==> src/rtl/spi_pkg.sv <==
// Shared constants and types for the SPI responder data path.
// Mode encoding is {cpol, cpha}.
package spi_pkg;

    localparam int SPI_DWIDTH = 8;

    typedef enum logic {
        IDLE = 1'b0,
        XFER = 1'b1
    } spi_state_e;

    localparam logic [1:0] MODE0 = 2'b00;
    localparam logic [1:0] MODE1 = 2'b01;
    localparam logic [1:0] MODE2 = 2'b10;
    localparam logic [1:0] MODE3 = 2'b11;

endpackage

==> src/rtl/spi_slave_shifter_if.sv <==
// SPI pin bundle between an external master and the responder.
// The master drives sck/ss_n/mosi; the responder drives miso/miso_oe.
interface spi_slave_shifter_if;

    logic sck;
    logic ss_n;
    logic mosi;
    logic miso;
    logic miso_oe;

    modport master (
        output sck,
        output ss_n,
        output mosi,
        input  miso,
        input  miso_oe
    );

    modport slave (
        input  sck,
        input  ss_n,
        input  mosi,
        output miso,
        output miso_oe
    );

endinterface

==> src/rtl/spi_sync2.sv <==
// Two-flop synchronizer for one asynchronous pin.
// RST_VAL should match the pin's idle level.
module spi_sync2 #(
    parameter logic RST_VAL = 1'b0
) (
    input  logic clk,
    input  logic rst,
    input  logic d_i,
    output logic q_o
);

    logic [1:0] sr_q;

    always_ff @(posedge clk) begin
        if (rst) begin
            sr_q <= {2{RST_VAL}};
        end else begin
            sr_q <= {sr_q[0], d_i};
        end
    end

    assign q_o = sr_q[1];

endmodule

==> src/rtl/spi_slave_shifter.sv <==
// SPI responder: oversampled pins, rx/tx shift registers and
// SPDR-style host register with SPIF/WCOL/OVR flags.
module spi_slave_shifter
    import spi_pkg::*;
#(
    parameter int DWIDTH = SPI_DWIDTH
) (
    input  logic              clk,
    input  logic              rst,
    spi_slave_shifter_if.slave spi,
    input  logic              cpol,
    input  logic              cpha,
    input  logic              SPDR_wr_en,
    input  logic [DWIDTH-1:0] SPDR_in,
    input  logic              flag_clr,
    output logic [DWIDTH-1:0] SPDR_out,
    output logic              spif,
    output logic              wcol,
    output logic              ovr,
    output logic              busy
);

    localparam int CW = $clog2(DWIDTH);
    localparam logic [CW-1:0] CNT_LAST = CW'(DWIDTH - 1);

    logic sck_s;
    logic ss_s;
    logic mosi_s;
    logic sck_d_q;

    spi_sync2 #(.RST_VAL(1'b0)) u_sync_sck (
        .clk (clk),
        .rst (rst),
        .d_i (spi.sck),
        .q_o (sck_s)
    );

    spi_sync2 #(.RST_VAL(1'b1)) u_sync_ss (
        .clk (clk),
        .rst (rst),
        .d_i (spi.ss_n),
        .q_o (ss_s)
    );

    spi_sync2 #(.RST_VAL(1'b0)) u_sync_mosi (
        .clk (clk),
        .rst (rst),
        .d_i (spi.mosi),
        .q_o (mosi_s)
    );

    spi_state_e        state_q, state_d;
    logic [CW-1:0]     bit_cnt_q, bit_cnt_d;
    logic [DWIDTH-1:0] rx_sr_q, rx_sr_d;
    logic [DWIDTH-1:0] tx_sr_q, tx_sr_d;
    logic [DWIDTH-1:0] tx_buf_q, tx_buf_d;
    logic [DWIDTH-1:0] spdr_q, spdr_d;
    logic              spif_q, spif_d;
    logic              wcol_q, wcol_d;
    logic              ovr_q, ovr_d;

    logic              sck_edge;
    logic              lead_e;
    logic              trail_e;
    logic              sample_e;
    logic              shift_e;
    logic [DWIDTH-1:0] rx_next;

    assign sck_edge = sck_s ^ sck_d_q;
    assign lead_e   = sck_edge & (sck_s != cpol);
    assign trail_e  = sck_edge & (sck_s == cpol);
    assign rx_next  = {rx_sr_q[DWIDTH-2:0], mosi_s};

    always_comb begin
        sample_e = 1'b0;
        shift_e  = 1'b0;
        unique case ({cpol, cpha})
            MODE0, MODE2: begin
                sample_e = lead_e;
                shift_e  = trail_e;
            end
            MODE1, MODE3: begin
                sample_e = trail_e;
                shift_e  = lead_e;
            end
        endcase
    end

    always_comb begin
        state_d   = state_q;
        bit_cnt_d = bit_cnt_q;
        rx_sr_d   = rx_sr_q;
        tx_sr_d   = tx_sr_q;
        tx_buf_d  = tx_buf_q;
        spdr_d    = spdr_q;
        spif_d    = spif_q & ~flag_clr;
        wcol_d    = wcol_q & ~flag_clr;
        ovr_d     = ovr_q & ~flag_clr;

        // tx_buf may only change between words
        if (SPDR_wr_en) begin
            if (bit_cnt_q == '0) begin
                tx_buf_d = SPDR_in;
            end else begin
                wcol_d = 1'b1;
            end
        end

        unique case (state_q)
            IDLE: begin
                if (!ss_s) begin
                    state_d   = XFER;
                    tx_sr_d   = tx_buf_q;
                    bit_cnt_d = '0;
                end
            end
            XFER: begin
                if (ss_s) begin
                    state_d   = IDLE;
                    bit_cnt_d = '0;
                    rx_sr_d   = '0;
                end else if (sample_e) begin
                    rx_sr_d = rx_next;
                    if (bit_cnt_q == CNT_LAST) begin
                        bit_cnt_d = '0;
                        spdr_d    = rx_next;
                        ovr_d     = ovr_d | spif_q;
                        spif_d    = 1'b1;
                    end else begin
                        bit_cnt_d = bit_cnt_q + 1'b1;
                    end
                end else if (shift_e) begin
                    if (bit_cnt_q == '0) begin
                        tx_sr_d = tx_buf_q;
                    end else begin
                        tx_sr_d = {tx_sr_q[DWIDTH-2:0], 1'b0};
                    end
                end
            end
            default: state_d = IDLE;
        endcase
    end

    always_ff @(posedge clk) begin
        if (rst) begin
            state_q   <= IDLE;
            sck_d_q   <= 1'b0;
            bit_cnt_q <= '0;
            rx_sr_q   <= '0;
            tx_sr_q   <= '0;
            tx_buf_q  <= '0;
            spdr_q    <= '0;
            spif_q    <= 1'b0;
            wcol_q    <= 1'b0;
            ovr_q     <= 1'b0;
        end else begin
            state_q   <= state_d;
            sck_d_q   <= sck_s;
            bit_cnt_q <= bit_cnt_d;
            rx_sr_q   <= rx_sr_d;
            tx_sr_q   <= tx_sr_d;
            tx_buf_q  <= tx_buf_d;
            spdr_q    <= spdr_d;
            spif_q    <= spif_d;
            wcol_q    <= wcol_d;
            ovr_q     <= ovr_d;
        end
    end

    assign busy        = (state_q == XFER);
    assign spi.miso    = busy & tx_sr_q[DWIDTH-1];
    assign spi.miso_oe = busy;
    assign SPDR_out    = spdr_q;
    assign spif        = spif_q;
    assign wcol        = wcol_q;
    assign ovr         = ovr_q;

endmodule
==> src/flat_wrapper.sv <==
// flat-port wrapper written by rule: the top's interface ports become plain ports
module spi_slave_shifter_flat import spi_pkg::*;
#(
    parameter int DWIDTH = SPI_DWIDTH
)
  (clk, rst, cpol, cpha, SPDR_wr_en, SPDR_in, flag_clr, SPDR_out, spif, wcol, ovr, busy, spi_sck, spi_ss_n, spi_mosi, spi_miso, spi_miso_oe);
  spi_slave_shifter_if spi_i ();
  input  logic clk;
  input  logic rst;
  input  logic cpol;
  input  logic cpha;
  input  logic SPDR_wr_en;
  input  logic [DWIDTH-1:0] SPDR_in;
  input  logic flag_clr;
  output logic [DWIDTH-1:0] SPDR_out;
  output logic spif;
  output logic wcol;
  output logic ovr;
  output logic busy;
  input wire logic [$bits(spi_i.sck)-1:0] spi_sck;
  input wire logic [$bits(spi_i.ss_n)-1:0] spi_ss_n;
  input wire logic [$bits(spi_i.mosi)-1:0] spi_mosi;
  output wire logic [$bits(spi_i.miso)-1:0] spi_miso;
  output wire logic [$bits(spi_i.miso_oe)-1:0] spi_miso_oe;
  assign spi_i.sck = spi_sck;
  assign spi_i.ss_n = spi_ss_n;
  assign spi_i.mosi = spi_mosi;
  assign spi_miso = spi_i.miso;
  assign spi_miso_oe = spi_i.miso_oe;
  spi_slave_shifter #(.DWIDTH(DWIDTH)) u_core (.clk(clk), .rst(rst), .spi(spi_i), .cpol(cpol), .cpha(cpha), .SPDR_wr_en(SPDR_wr_en), .SPDR_in(SPDR_in), .flag_clr(flag_clr), .SPDR_out(SPDR_out), .spif(spif), .wcol(wcol), .ovr(ovr), .busy(busy));
endmodule
==> config.mk <==
export PLATFORM = asap7
export DESIGN_NAME = spi_slave_shifter_flat
export DESIGN_NICKNAME = d
export VERILOG_FILES = /design/src/rtl/spi_pkg.sv /design/src/rtl/spi_slave_shifter_if.sv /design/src/rtl/spi_sync2.sv /design/src/rtl/spi_slave_shifter.sv /design/src/flat_wrapper.sv
export SDC_FILE = /design/constraint.sdc
export NUM_CORES = 1
export LEC_CHECK = 0
export BUFFER_PORTS_ARGS = -buffer_cell BUFx4_ASAP7_75t_R
export CAP_MARGIN = 20
export CORE_UTILIZATION = 52
export CORNER = WC
export CTS_CLUSTER_DIAMETER = 30
export DETAILED_ROUTE_END_ITERATION = 8
export GPL_ROUTABILITY_DRIVEN = 0
export PLACE_DENSITY = 0.77
export SYNTH_ARGS = -nofsm -noshare
export SYNTH_HDL_FRONTEND = slang
export SYNTH_SLANG_ARGS = --single-unit
==> constraint.sdc <==
# times in ps, capacitances in fF
create_clock -name clk -period 350 [get_ports clk]
set_input_delay 70 -clock clk [delete_from_list [all_inputs] [get_ports clk]]
set_output_delay 70 -clock clk [all_outputs]
set_load 0.5 [all_outputs]
==> summary.txt, run 1 <==
Floorplanning
  – Starting Density: 0.549
  – DIE WIDTH: around 9.6 um
  – Die Height: slightly below 10 um
  – I/O pin cnt: 31
  – Die area: 92.7 um2
  – # rows: 27
  – Core area: 55.1 um2

Final layout
  – Area occupied by multi-input gates: approximately 13 um2
  – ANT cells: 0
  – Area growth, synth to finish: 15.3%
  – Net count, final: between 200 and 300
  – Layout fillers: roughly 290
  – Layout Cells excl Fill: between 300 and 400
  – Reg area: approximately 13 um2
  – Share of layout cells above drive strength 1: 0.391

Worst setup path
  – CP Launch Type: flop
  – Worst r2r src: u_core.u_sync_sck.sr_q[1]
  – Crit path DAT: between 400 and 500 ps
  – Crit path to: u_core.SPDR_out[3]
  – Critical path type: reg -> reg
  – Max FO, Critical Path: 5
  – Crit path from: u_core.u_sync_sck.sr_q[1]
  – Reg2reg path depth: 6
  – Reg2reg setup slack: -16 ps
  – Critical Path RT: between 400 and 500 ps
  – Worst setup EP type: flop
  – FF-to-FF End: u_core.SPDR_out[3]

Timing
  – Slew Limit Fails: 0
  – Ratio of final minimum period to clock period: 1.05
  – Slew at the pin closest to its max-slew limit: 111 ps
  – Max Fclk: about 2700 MHz
  – Final number of hold-violating endpoints: 0
  – Final min period: approximately 370 ps
  – Setup WS post-layout: -16.4 ps
  – RSZ-0062 raised after global routing: yes
  – Final-report setup violation count: 21
  – Clock Skew: 9.40 ps
  – Worst slew margin: 0.654

Placed design
  – Port bufs: 30
  – Dpl ws: -47.7 ps
  – Inst Count DP: 298
  – Post-DP HPWL: ~320 um

Yosys
  – Post-synthesis sequential area ratio: 0.434
  – Post-synthesis compound-gate area fraction: 0.221
  – Synthesized area per cell: between 0.1 and 0.15 um2
  – YS warnings: 1
  – Gate count after technology mapping: around 230
  – Netlist Area Pre-Place: 30.3 um2
  – Netlist cell types: 23
  – Xor/xnor cell area share of the yosys netlist: 0.0111
  – #FFs+latches synth: 45
  – Post-Syn Nets: between 200 and 250
  – Fraction of the mapped netlist area in simple logic gates: 0.192
  – Post-synthesis adder-cell area fraction: 0
  – Main combinational cell family by area after synthesis: compound AO/OA/AOI/OAI gates

Clock tree
  – CTS Buf Count: 5
  – Clock net sink count: between 40 and 50
  – Max Root-Sink Buffers: 2
  – TritonCTS clock tree: done
  – H-tree levels: 2
  – Clock root buffer: BUFx2
  – Skew-Pair Late Insertion Delay: approximately 84 ps
  – Clock-pin slew on the worst setup and hold paths: 66 ps
  – CTS Hold Bufs: 0

Route
  – # DRC: 0
  – Drt total wl: 446 um
  – TritonRoute pass-1 iters: 3
  – Drt wl/cell: around 1.4 um
  – 1st-iter DRT viols: 29
  – Via-per-instance ratio: roughly 6.1
  – Vias: approximately 1.9k
  – Post-DRT Antenna Nets: 0

Global routing
  – All-layer global routing usage: 0.0631
  – GRT overflow: 0
  – Largest net degree at the start of global routing: 20
  – First-pass GRT wire length: approximately 750 um
  – Vias in the first global route: 1,816

Worst hold path
  – Hold crit path type: in -> reg

Run
  – Max-Cap Viols: 0

Power and ir drop
  – LEAKAGE: 490 nW
  – Peak supply drop: approximately 2100 uV
  – Power per cell area: 6350 nW/um2

Outcome
  – Status: finished, violations left
  – Failing checks: setup timing
## cell usage in the layout (no fill, tap or decap), types with 3 or more instances in the layout
cell type / count
BUFx3: 3
NOR2x1: 8
BUFx2: 18
OAI21x1: 10
OR3x1: 12
BUFx4: 30
AND2x2: 13
OAI22x1: 9
OR5x1: 3
AO21x1: 17
BUFx6f: 4
NAND2x1: 18
DFFHQNx1: 45
OA211x2: 17
AND3x1: 3
INVx1: 27
## cell families (layout without fill, tap and decap cells)
group / Yosys count / in the layout
XOR/XNOR: 2 / 2
AND/OR/NAND/NOR: 65 / 65
buffers and inverters: 58 / 86
AO/OA/AOI/OAI: 58 / 58
flip-flops: 45 / 45
## cells in the mapped netlist
| master | number | share of area |
|---|---|---|
| XOR2x2 | 1 | 0.0053 |
| AO21x1 | 18 | 0.052 |
| OR3x1 | 12 | 0.035 |
| AND3x1 | 5 | 0.014 |
| BUFx12f | 1 | 0.0087 |
| AOI21x1 | 1 | 0.0039 |
| OR2x2 | 2 | 0.0058 |
| OA21x2 | 1 | 0.0034 |
| BUFx2 | 17 | 0.041 |
| NAND2x1 | 20 | 0.058 |
| OR5x1 | 3 | 0.012 |
| NOR2x1 | 8 | 0.023 |
| BUFx3 | 3 | 0.0087 |
| DFFHQNx1 | 45 | 0.43 |
| AND2x2 | 13 | 0.038 |
| XNOR2x1 | 1 | 0.0058 |
| OA211x2 | 17 | 0.066 |
| OAI22x1 | 9 | 0.043 |
| INVx1 | 28 | 0.040 |
| BUFx6f | 9 | 0.043 |
| OA31x2 | 2 | 0.014 |
| OR4x1 | 2 | 0.0067 |
| OAI21x1 | 10 | 0.039 |
## repair_timing
item                                    4_1_cts  5_1_grt
setup buffers                                 1        1
gates cloned                                  2        0
endpoints found under the setup margin       22       31
gates resized for setup                       7        2
pin swaps                                     9        2
## how the worst min path moves through the flow
stage,from,slack (ps),to,cells after the start
2_1_floorplan,u_core.u_sync_ss.sr_q[0],67,u_core.u_sync_ss.sr_q[1],1
3_3_place_gp,u_core.u_sync_ss.sr_q[0],68,u_core.u_sync_ss.sr_q[1],1
3_5_place_dp,u_core.u_sync_ss.sr_q[0],69,u_core.u_sync_ss.sr_q[1],1
4_1_cts,spi_sck,14,u_core.u_sync_sck.sr_q[0],2
5_1_grt,spi_sck,8,u_core.u_sync_sck.sr_q[0],2
6_report,spi_sck,15,u_core.u_sync_sck.sr_q[0],2
## area by class of cell
cell class | instances | share of cell area
multi-input cells | 125 | 0.375
well taps | 54 | 0.0452
clock inverters | 1 | 0.00209
inverters | 28 | 0.0355
flip-flops and latches | 45 | 0.376
repair buffers | 50 | 0.139
clock buffers | 7 | 0.0263
## worst max-delay path, cell delays in order, from the launching register on
cell and delay (ps):
DFFHQNx1 105, INVx1 24, OR5x1 71, AO21x2 52, BUFx6f 35, NAND2x1 15
OA211x2 40
## sequential cells by signal, indices dropped and copies added (netlist names), 2 cells and up
register	count
u_core.rx_sr_q	7
u_core.tx_sr_q	8
u_core.u_sync_mosi.sr_q	2
u_core.bit_cnt_q	3
u_core.u_sync_ss.sr_q	2
u_core.u_sync_sck.sr_q	2
u_core.SPDR_out	8
u_core.tx_buf_q	8
## per-layer routing
layer  global-route usage  wire (um)
M2                  0.118        168
M3                  0.139        236
M4                 0.0299         27
M5                 0.0189         14
M6                      0          0
M7                      0          0
## power by group
part           switching (mW)  internal [mW]  leakage [nW]
logic                 0.00866         0.0106           354
clock network          0.0389         0.0390          17.6
registers             0.00178          0.122           119
total                  0.0493          0.172           490
## metrics by stage
step	total power [mW]	hold slack (ps)	util	cell area [um2]	setup TNS, ps
global placement	0.148	68.4	0.606	33.4	-992
CTS	0.222	14.2	0.630	34.7	-173
floorplan	0.143	67.4	-	30.5	-356
finish	0.221	15.4	0.633	34.9	-221
detailed placement	0.148	68.8	0.606	33.4	-1067
global route	0.227	8.01	0.633	34.9	-480
Power figures use the tool's default switching activity.
==> inputs of run 2 (changes only) <==
==> constraint.sdc (replaced) <==
# times in ps, capacitances in fF
create_clock -name clk -period 350 [get_ports clk]
set_input_delay 70 -clock clk [delete_from_list [all_inputs] [get_ports clk]]
set_output_delay 70 -clock clk [all_outputs]
set_load 10 [all_outputs]
==> run 2 against run 1 <==
  * Routed wire length down 2.9%
  * Worst setup slack improved by 6.8 ps
  * First-iteration DRC count fell by 52%
  * Final area increased by 0.50%
  * Core utilization up 0.32 points
  * Register-to-register slack improved by 7 ps
  * The run still ends with setup timing unresolved
  * Critical path type unchanged
  * Fmax grew 1.9%
  * Sequential cell count unchanged
==> summary.txt, run 2 (synthesis results as in run 1) <==
Outcome
  – Status: finished, violations left (unchanged)
  – Failing checks: setup timing (unchanged)

Floorplanning
  – Die Height: 9.63 um (unchanged)
  – I/O pin cnt: 31 (unchanged)
  – Starting Density: 0.549 (unchanged)
  – Die area: 92.7 um2 (unchanged)
  – Core area: 55.1 um2 (unchanged)
  – DIE WIDTH: 9.63 um (unchanged)
  – # rows: 27 (unchanged)

Power and ir drop
  – Peak supply drop: 1790 uV (was 2100 uV)
  – Switching part of the total: 0.250 (was 0.223)
  – Total Power: 0.200 mW (was 0.221 mW)
  – Gate power share: 0.104 (was 0.089)
  – Int Power: 0.149 mW (was 0.172 mW)
  – Sequential fraction of design power: 0.621 (was 0.560)
  – LEAKAGE: 496 nW (was 490 nW)
  – Power per cell area: 5690 nW/um2 (was 6350 nW/um2)
  – Psw: 0.0498 mW (was 0.0493 mW)
  – Clock Power Share: 0.276 (was 0.352)

Placed design
  – Placed inst area: 33.5 um2 (was 33.4 um2)
  – Dpl ws: -46.8 ps (was -47.7 ps)
  – Post-DP HPWL: 312 um (was 320 um)
  – Port bufs: 30 (unchanged)
  – Inst Count DP: 300 (was 298)

Timing
  – Final number of hold-violating endpoints: 0 (unchanged)
  – Final-report setup violation count: 14 (was 21)
  – RSZ-0062 raised after global routing: yes (unchanged)
  – Max Fclk: 2780 MHz (was 2730 MHz)
  – Setup WS post-layout: -9.63 ps (was -16.4 ps)
  – Ratio of final minimum period to clock period: 1.03 (was 1.05)
  – Slew Limit Fails: 0 (unchanged)
  – Final min period: 360 ps (was 366 ps)
  – Worst slew margin: 0.664 (was 0.654)
  – Hold WS: 18.0 ps (was 15.4 ps)
  – Slew at the pin closest to its max-slew limit: 108 ps (was 111 ps)
  – Clock Skew: 9.77 ps (was 9.40 ps)

Route
  – Drt wl/cell: 1.38 um (was 1.44 um)
  – Wire length on M3: 218 um (was 236 um)
  – # DRC: 0 (unchanged)
  – TritonRoute pass-1 iters: 3 (unchanged)
  – M4 routed WL: 28 um (was 27 um)
  – Drt total wl: 433 um (was 446 um)
  – Via-per-instance ratio: 5.92 (was 6.08)
  – Vias: 1,858 (was 1,886)
  – Post-DRT Antenna Nets: 0 (unchanged)
  – Routed length on M2: 169 um (was 168 um)
  – 1st-iter DRT viols: 14 (was 29)

Clock tree
  – CTS Buf Count: 5 (unchanged)
  – Clock root buffer: BUFx2 (unchanged)
  – H-tree levels: 2 (unchanged)
  – Skew-Pair Late Insertion Delay: 83 ps (was 84 ps)
  – Clock net sink count: 45 (unchanged)
  – Clock-pin slew on the worst setup and hold paths: 63 ps (was 66 ps)
  – TritonCTS clock tree: done (unchanged)
  – Max Root-Sink Buffers: 2 (unchanged)

Global routing
  – First-pass GRT wire length: 748 um (was 749 um)
  – Vias in the first global route: 1,821 (was 1,816)
  – GRT overflow: 0 (unchanged)
  – Largest net degree at the start of global routing: 20 (unchanged)
  – All-layer global routing usage: 0.0630 (was 0.0631)

Worst setup path
  – Crit path DAT: 421 ps (was 428 ps)
  – Worst setup EP type: flop (unchanged)
  – Max FO, Critical Path: 5 (unchanged)
  – CP Launch Type: flop (unchanged)
  – Critical path type: reg -> reg (unchanged)
  – Critical Path RT: 411 ps (was 412 ps)

Final layout
  – Finished Cell Area: 35.1 um2 (was 34.9 um2)
  – Net count, final: 276 (was 272)
  – Share of layout cells above drive strength 1: 0.408 (was 0.391)
  – ANT cells: 0 (unchanged)
  – Most frequent cells in the layout: DFFHQNx1 (45), BUFx4 (27), INVx1 (26) (was DFFHQNx1 (45), BUFx4 (30), INVx1 (27))
  – Layout Cells excl Fill: 314 (was 310)
  – Commonest non-fill, non-tap cell in the layout: DFFHQNx1 (unchanged)
  – Area growth, synth to finish: 15.9% (was 15.3%)

Run
  – Max-Cap Viols: 0 (unchanged)

Worst hold path
  – Hold crit path type: in -> reg (unchanged)
run 2: cell count changes in the layout (fill, tap and decap cells not counted), sizes merged:
cell	before	now
INV	29	30
BUF	57	60
run 2: worst paths after layout:
path / from / end / cells after the start / slack, ps
worst max register to register: u_core.u_sync_sck.sr_q[1] / u_core.SPDR_out[3] / 6 / -10
worst max-delay path: u_core.u_sync_sck.sr_q[1] / u_core.SPDR_out[3] / 6 / -10
worst min register to register: u_core.u_sync_mosi.sr_q[0] / u_core.u_sync_mosi.sr_q[1] / 1 / 61
worst min-delay path: spi_sck / u_core.u_sync_sck.sr_q[0] / 2 / 18
run 2: cell type report:
| class | instances | area [um2] |
|---|---|---|
| multi-input cells | 125 | 13.2 |
| inverters | 28 | 1.27 |
| clock inverters | 2 | 0.175 |
| flip-flops and latches | 45 | 13.1 |
| well taps | 54 | 1.57 |
| repair buffers | 54 | 5.28 |
| clock buffers | 6 | 0.437 |
| fillers | 276 | 20.1 |
run 2: routing by layer:
metal  part of all wire  vias up  global-route usage
M7                    0        -                   0
M6                    0        0                   0
M5                0.037        0              0.0213
M4                0.065       22              0.0240
M3                 0.50       74               0.130
M2                 0.39      961               0.132
M1                    -      801                   -
run 2: critical path: stages, from the launching register on:
cell	delay, ps
DFFHQNx1	105
INVx1	23
OR5x1	67
AO21x2	52
BUFx6f	35
NAND2x1	16
OA211x2	41
run 2: repair_timing:
action / in CTS / in global routing
resized for setup: 16 / 1
setup endpoints to repair: 20 / 26
setup buffers: 4 / 0
pin swaps: 6 / 7
hold buffers: 0 / 0
cloned: 2 / 0
run 2: power by group through the flow:
stage | registers [mW] | logic [mW] | clock network, mW
2_1_floorplan | 0.129 | 0.0149 | 0
3_3_place_gp | 0.129 | 0.0198 | 0
3_5_place_dp | 0.129 | 0.0200 | 0
4_1_cts | 0.124 | 0.0208 | 0.0564
5_1_grt | 0.124 | 0.0217 | 0.0587
6_report | 0.124 | 0.0207 | 0.0550
run 2: stage by stage:
step	util	TNS (ps)
after floorplan	-	-359
after global placement	0.609	-992
after detailed placement	0.609	-1059
after CTS	0.635	-89.6
after global routing	0.636	-314
final	0.636	-72.5
